### config.mk
export PLATFORM = asap7
export DESIGN_NAME = fp16_divider_seq
export DESIGN_NICKNAME = d
export VERILOG_FILES = /design/src/rtl/fp16_pkg.sv /design/src/rtl/fp16_unpack.sv /design/src/rtl/fp16_divider_seq.sv
export SDC_FILE = /design/constraint.sdc
export NUM_CORES = 1
export LEC_CHECK = 0
export BUFFER_PORTS_ARGS = -buffer_cell BUFx4_ASAP7_75t_R
export CAP_MARGIN = 25
export CORE_MARGIN = 0.5
export CORE_UTILIZATION = 45
export CORNER = BC
export CTS_BUF_LIST = BUFx4_ASAP7_75t_R BUFx8_ASAP7_75t_R
export CTS_CLUSTER_DIAMETER = 10
export DETAILED_ROUTE_END_ITERATION = 12
export PLACE_DENSITY = 0.73
export SETUP_SLACK_MARGIN = 15.0
export SYNTH_ARGS = -nofsm -noshare
export SYNTH_HDL_FRONTEND = slang
export SYNTH_HIERARCHICAL = 1
export SYNTH_MINIMUM_KEEP_SIZE = 0
export SYNTH_SLANG_ARGS = --single-unit
export TNS_END_PERCENT = 1
### constraint.sdc
# times in ps, capacitances in fF
create_clock -name clk -period 410 [get_ports clk]
set_clock_uncertainty 20 [all_clocks]
set_input_delay 61.5 -clock clk [delete_from_list [all_inputs] [get_ports clk]]
set_output_delay 61.5 -clock clk [all_outputs]
set_load 1 [all_outputs]
### src/rtl/fp16_pkg.sv
// Shared FP16 constants, FSM state and operand class types
// for the sequential half-precision divider.
package fp16_pkg;

  localparam int EXP_BIAS = 15;
  localparam int EXP_W    = 5;
  localparam int FRAC_W   = 10;

  localparam logic [15:0] QNAN    = 16'h7E00;
  localparam logic [15:0] POS_INF = 16'h7C00;

  typedef enum logic [2:0] {
    IDLE,
    PREP,
    DIV,
    PACK,
    DONE
  } state_t;

  typedef enum logic [1:0] {
    ZERO,
    NORM,
    INF,
    NAN
  } fp_class_t;

endpackage

### src/rtl/fp16_unpack.sv
// FP16 operand classifier: flushes subnormals to zero and
// inserts the hidden bit into the 11-bit significand.
module fp16_unpack
  import fp16_pkg::*;
(
  input  logic [15:0]       x,
  output fp_class_t         cls,
  output logic              sign,
  output logic [EXP_W-1:0]  expn,
  output logic [FRAC_W:0]   man
);

  always_comb begin
    sign = x[15];
    expn = x[14:10];
    man  = {1'b1, x[9:0]};
    cls  = NORM;
    unique case (1'b1)
      (x[14:10] == 5'd0): begin
        cls = ZERO;
        man = '0;
      end
      (x[14:10] == 5'h1F && x[9:0] == 10'd0):
        cls = INF;
      (x[14:10] == 5'h1F && x[9:0] != 10'd0):
        cls = NAN;
      default:
        cls = NORM;
    endcase
  end

endmodule

### src/rtl/fp16_divider_seq.sv
// Radix-2 restoring FP16 divider, one quotient bit per cycle.
// ROUND_NEAREST_EN selects round-to-nearest-even; else truncate.
module fp16_divider_seq
  import fp16_pkg::*;
#(
  parameter int GUARD_BITS = 2
) (
  input  logic        clk,
  input  logic        rst,
  input  logic        in_valid,
  output logic        in_ready,
  input  logic [15:0] a,
  input  logic [15:0] b,
  output logic        out_valid,
  input  logic        out_ready,
  output logic [15:0] result
);

  localparam int N     = FRAC_W + 1 + GUARD_BITS;
  localparam int CNT_W = $clog2(N + 1);
  localparam logic [CNT_W-1:0] LAST = CNT_W'(N - 1);

  state_t state, state_nx;

  logic [15:0]        a_r, b_r;
  logic               sign_r;
  logic signed [6:0]  exp_r;
  logic [FRAC_W:0]    mb_r;
  logic [FRAC_W+1:0]  rem_r;
  logic [N-1:0]       q_r;
  logic [CNT_W-1:0]   cnt;
  logic               spec_r;
  logic [15:0]        spec_res_r;

  fp_class_t          ca, cb;
  logic               sa, sb;
  logic [EXP_W-1:0]   ea, eb;
  logic [FRAC_W:0]    ma, mb;

  fp16_unpack u_a (.x(a_r), .cls(ca), .sign(sa), .expn(ea), .man(ma));
  fp16_unpack u_b (.x(b_r), .cls(cb), .sign(sb), .expn(eb), .man(mb));

  logic              s;
  logic              spec;
  logic [15:0]       spec_res;
  logic signed [6:0] exp_pre;
  logic              lt;

  assign s       = sa ^ sb;
  assign exp_pre = {2'b00, ea} - {2'b00, eb} + 7'(EXP_BIAS);
  assign lt      = ma < mb;

  always_comb begin
    spec     = 1'b1;
    spec_res = QNAN;
    if (ca == NAN || cb == NAN)
      spec_res = QNAN;
    else if ((ca == ZERO && cb == ZERO) || (ca == INF && cb == INF))
      spec_res = QNAN;
    else if (ca == INF || cb == ZERO)
      spec_res = {s, POS_INF[14:0]};
    else if (ca == ZERO || cb == INF)
      spec_res = {s, 15'h0000};
    else
      spec = 1'b0;
  end

  // Quotient MSB is always 1; fraction sits just below it.
  logic [FRAC_W-1:0] frac_t;
  logic              rnd;
  logic              unused;

  assign frac_t = q_r[N-2 -: FRAC_W];

`ifdef ROUND_NEAREST_EN
  localparam logic [N-1:0] LOW_MASK = {N{1'b1}} >> (N - GUARD_BITS + 1);
  logic g, lower, sticky;
  assign g      = q_r[GUARD_BITS-1];
  assign lower  = |(q_r & LOW_MASK);
  assign sticky = |rem_r;
  assign rnd    = g & (lower | sticky | frac_t[0]);
  assign unused = q_r[N-1];
`else
  assign rnd    = 1'b0;
  assign unused = ^{q_r[N-1], q_r[GUARD_BITS-1:0]};
`endif

  logic [FRAC_W:0]   fsum;
  logic signed [6:0] exp_f;
  logic [15:0]       pack_res;

  assign fsum  = {1'b0, frac_t} + {{FRAC_W{1'b0}}, rnd};
  assign exp_f = exp_r + {6'b0, fsum[FRAC_W]};

  always_comb begin
    if (spec_r)
      pack_res = spec_res_r;
    else if (exp_f <= 7'sd0)
      pack_res = {sign_r, 15'h0000};
    else if (exp_f >= 7'sd31)
      pack_res = {sign_r, POS_INF[14:0]};
    else
      pack_res = {sign_r, exp_f[4:0], fsum[FRAC_W-1:0]};
  end

  always_ff @(posedge clk or posedge rst) begin
    if (rst) state <= IDLE;
    else     state <= state_nx;
  end

  always_comb begin
    state_nx = state;
    unique case (state)
      IDLE: if (in_valid) state_nx = PREP;
      PREP: state_nx = spec ? PACK : DIV;
      DIV:  if (cnt == LAST) state_nx = PACK;
      PACK: state_nx = DONE;
      DONE: if (out_ready) state_nx = IDLE;
      default: state_nx = IDLE;
    endcase
  end

  assign in_ready  = (state == IDLE);
  assign out_valid = (state == DONE);

  always_ff @(posedge clk or posedge rst) begin
    if (rst) begin
      a_r        <= '0;
      b_r        <= '0;
      sign_r     <= 1'b0;
      exp_r      <= '0;
      mb_r       <= '0;
      rem_r      <= '0;
      q_r        <= '0;
      cnt        <= '0;
      spec_r     <= 1'b0;
      spec_res_r <= '0;
      result     <= '0;
    end else begin
      case (state)
        IDLE: if (in_valid) begin
          a_r <= a;
          b_r <= b;
        end
        PREP: begin
          sign_r     <= s;
          spec_r     <= spec;
          spec_res_r <= spec_res;
          mb_r       <= mb;
          q_r        <= '0;
          cnt        <= '0;
          rem_r      <= lt ? {ma, 1'b0} : {1'b0, ma};
          exp_r      <= lt ? exp_pre - 7'sd1 : exp_pre;
        end
        DIV: begin
          cnt <= cnt + 1'b1;
          if (rem_r >= {1'b0, mb_r}) begin
            q_r   <= {q_r[N-2:0], 1'b1};
            rem_r <= (rem_r - {1'b0, mb_r}) << 1;
          end else begin
            q_r   <= {q_r[N-2:0], 1'b0};
            rem_r <= rem_r << 1;
          end
        end
        PACK: result <= pack_res;
        default: ;
      endcase
    end
  end

endmodule
==> flow_summary_export.csv <==
group,metric,value,unit
grt,grt_pass1_vias,5598,
power,pwr-share-seq,25.4,%
detailed_routing,drc,0,
cts,root_buffer,"BUFx4",
final_layout,final_area,106,µm²
detailed_routing,num_vias,6214,
power,combPwrFrac,67.6,%
min_path,worstHoldPathType,"input pin to asynchronous set/reset pin",
grt,grt_use_m4,2.04,%
worst_setup_path,cp-end-kind,"register",
detailed_routing,wl_per_cell,1.78,µm
cts,clockBufferDepth,2,
grt,gr-max-usage-layer,"M2",
die,initial_utilization,45.6,%
timing,hold_viol,0,
power,power_density,26800,nW/µm²
die,row_count,53,
cts,htree_levels,3,
power,power_switching_share,41.7,%
synthesis,syn-cell-area,93.6,µm²
synthesis,ys_seq_elements,102,
power,switchingPower,1.18,mW
synthesis,synthAdderAreaFrac,1.71,%
worst_setup_path,worstPathRequired,427,ps
place,io_buffers,53,
synthesis,synth_commonest_cells,"106 x INVx1, 102 x DFFASRHQNx1, 64 x OA21x2, 58 x AO21x1, 40 x AND2x2",
worst_setup_path,max_stage_delay,64,ps
synthesis,synth_xor_xnor_area_share,5.92,%
synthesis,synth_most_common_cell,"INVx1",
final_layout,multi_input_area,46.7,µm²
die,die_h,15.4,µm
detailed_routing,drt_iter0_drc,137,
synthesis,synth_top_area_share,41.3,%
worst_setup_path,cp_num_cells,13,
timing,fin_crit,380,ps
grt,grt_pass1_wl,2680,µm
final_layout,antenna_cells,0,
final_layout,nNetsFinal,842,
die,dieArea,238,µm²
worst_setup_path,crit_slowest_cell,"OR5x1",
die,die_w,15.4,µm
power,vdd_drop_max,6470,µV
worst_setup_path,path_cells,"INVx1 -> OR5x1 -> AND2x2 -> INVx1 -> OAI22x1 -> AO222x2 -> OR3x1 -> OAI21x1 -> AND3x1 -> NAND2x1 -> FAx1 -> AND2x2 -> AOI21x1",
cts,clock-sinks,102,
detailed_routing,wl_m4,127,µm
place,place_area,104,µm²
final_layout,drive_gt1_share,33.1,%
cts,post-cts-setup-buffers,0,
worst_setup_path,start_kind,"register",
synthesis,synth_comb_area_leader,"compound AO/OA/AOI/OAI gates",
job,maxCapViolations,0,
power,pwr-share-clk,7.0,%
power,p_int,1.65,mW
detailed_routing,drt-m2-wl,679,µm
cts,numCtsBuffers,9,
timing,fmaxAchievable,2630,MHz
synthesis,ys_types,45,
cts,postCtsResizedCells,0,
cts,clk_latency,51,ps
die,coreArea,206,µm²
synthesis,synth.area.top_cells,"DFFASRHQNx1 41%, OA21x2 7.0%, AO21x1 5.4%, INVx1 5.0%, XNOR2x2 3.8%",
cts,holdBufCountCts,0,
detailed_routing,m3_length,797,µm
timing,setup_viol,0,
synthesis,yosysSeqAreaShare,41.3,%
grt,grt_use_m3,16.3,%
worst_setup_path,r2r_cells,13,
synthesis,ys_warn_count,34,
timing,final_max_slew_viol_count,0,
worst_setup_path,path_max_fanout,15,
synthesis,syn-mean-instance-area,0.140,µm²
worst_setup_path,crit_type,"register to register",
timing,tns,0,ps
final_layout,fillers,1094,
power,leakagePower,53.2,nW
worst_setup_path,cp_data_arrival_time,397,ps
worst_setup_path,crit_buf_inv,2,
grt,globalRouteOverflowTotal,0,
place,gp_congestion,0.531,
grt,gr-usage-all-layers,8.47,%
detailed_routing,final_antenna_net_count,0,
synthesis,synth-simple-area-share,15.2,%
run_status,status,"complete, no violations",
worst_setup_path,critical_path.top_delay_family,"simple AND/OR/NAND/NOR gates",
timing,maxSlewHeadroom,54.1,%
synthesis,syn_inst,670,
timing,worst_pin_slew,147,ps
final_layout,synthToLayoutAreaGrowth,12.7,%
die,io_pins,54,
cts,cts_tree,"built",
final_layout,register_area,38.7,µm²
synthesis,synth_compound_area_share,27.0,%
detailed_routing,routed_wl,1620,µm
synthesis,synth_area_leader_cell,"DFFASRHQNx1",
detailed_routing,via_per_inst,6.81,
synthesis,ys_async_sr_fraction,100,%
timing,finalCritPeriodShare,92.7,%
grt,grt_max_degree,50,
timing,rsz0062_at_grt,"no",
cts,path_clk_slew,23,ps
synthesis,synth_flop_cell,"DFFASRHQNx1",
detailed_routing,dr.pass1.iters,3,
place,post-dp-hpwl,1190,µm
grt,m2_usage,21.5,%
[final timing paths]
| kind | start | endpoint | slack (ps) |
|---|---|---|---|
| min in group clk | a[12] | a_r[12]$_DFFE_PP0P_ | 8 |
| worst max register to register | a_r[13]$_DFFE_PP0P_ | exp_r[5]$_DFFE_PP0P_ | 30 |
| worst max-delay path | a_r[13]$_DFFE_PP0P_ | exp_r[5]$_DFFE_PP0P_ | 30 |
| worst min register to register | result[11]$_DFFE_PP0P_ | result[11]$_DFFE_PP0P_ | 18 |
| worst min-delay path | rst | result[5]$_DFFE_PP0P_ | 8 |
| max in group asynchronous | rst | b_r[5]$_DFFE_PP0P_ | 284 |
[metal layers]
layer	up-vias	share of wire, %
M3	285	49
M2	3503	42
M7	-	0
M4	22	7.8
M5	0	1.2
M1	2404	-
M6	0	0
[placed cells by master (no fill, tap or decap), types with 4 or more instances in the layout]
cell and n:
INVx1 105, DFFASRHQNx1 102, TIEHIx1 102, OA21x2 64
BUFx4 62, AO21x1 58, AND2x2 40, NAND2x1 38
OAI22x1 22, XNOR2x2 22, OA211x2 20, AND3x1 15
NOR2x1 14, OR3x1 13, OR2x2 12, BUFx3 10
AOI22x1 9, AO221x1 9, OAI21x1 7, OR4x1 7
XOR2x2 6, MAJx2 6, XNOR2x1 6, INVx2 6
AO31x2 5, AOI21x1 5, AND4x1 5, AO22x1 4
FAx1 4
[power by group through the flow]
stage	Sequential [mW]	Clock (mW)	Combinational (mW)
global route	0.728	0.213	2.00
finish	0.718	0.198	1.91
global placement	0.729	0	1.90
CTS	0.718	0.201	1.92
detailed placement	0.730	0	1.91
floorplan	0.706	0	1.80
[worst register-to-register path: cells and delay by family, from the launching register on]
family          cells  stage delay, ps
simple gates        6             174
compound gates      4              69
flops               1              42
buf+inv             2              35
fa+ha+maj           1              28
[registers in the layout (all words and copies together) (netlist names), 4 cells and up]
name    flops
result     16
exp_r       7
mb_r       11
rem_r      12
q_r        12
b_r        16
a_r        16
cnt         4
[per-stage QoR]
step / power, mW / worst slack [ps] / instances / hold WS (ps) / util, %
after floorplan: 2.50 / 53.6 / 771 / 17.2 / -
after global placement: 2.63 / 37.5 / 897 / 18.2 / 50.6
after detailed placement: 2.64 / 34.2 / 897 / 18.5 / 50.6
after CTS: 2.83 / 31.3 / 913 / 5.92 / 51.3
after global routing: 2.94 / 18.7 / 913 / 4.15 / 51.3
final: 2.83 / 30.0 / 913 / 7.68 / 51.3
[cell type report]
type,instances,share of cell area [%]
clock buffers,10,1.04
clock inverters,6,0.401
inverters,107,4.46
multi-input cells,416,44.2
flip-flops and latches,102,36.6
well taps,106,2.93
tie cells,102,4.23
repair buffers,64,6.09
[logic make-up (layout without fill, tap and decap cells)]
| family | Yosys count | count (layout) |
|---|---|---|
| AOI/OAI and AO/OA | 217 | 217 |
| xor gates and xnor gates | 34 | 34 |
| adders and majority gates | 10 | 10 |
| buffers and inverters | 151 | 187 |
| DFF | 102 | 102 |
| other | 1 | 102 |
| and+or+nand+nor | 155 | 155 |
Power figures use the tool's default switching activity.
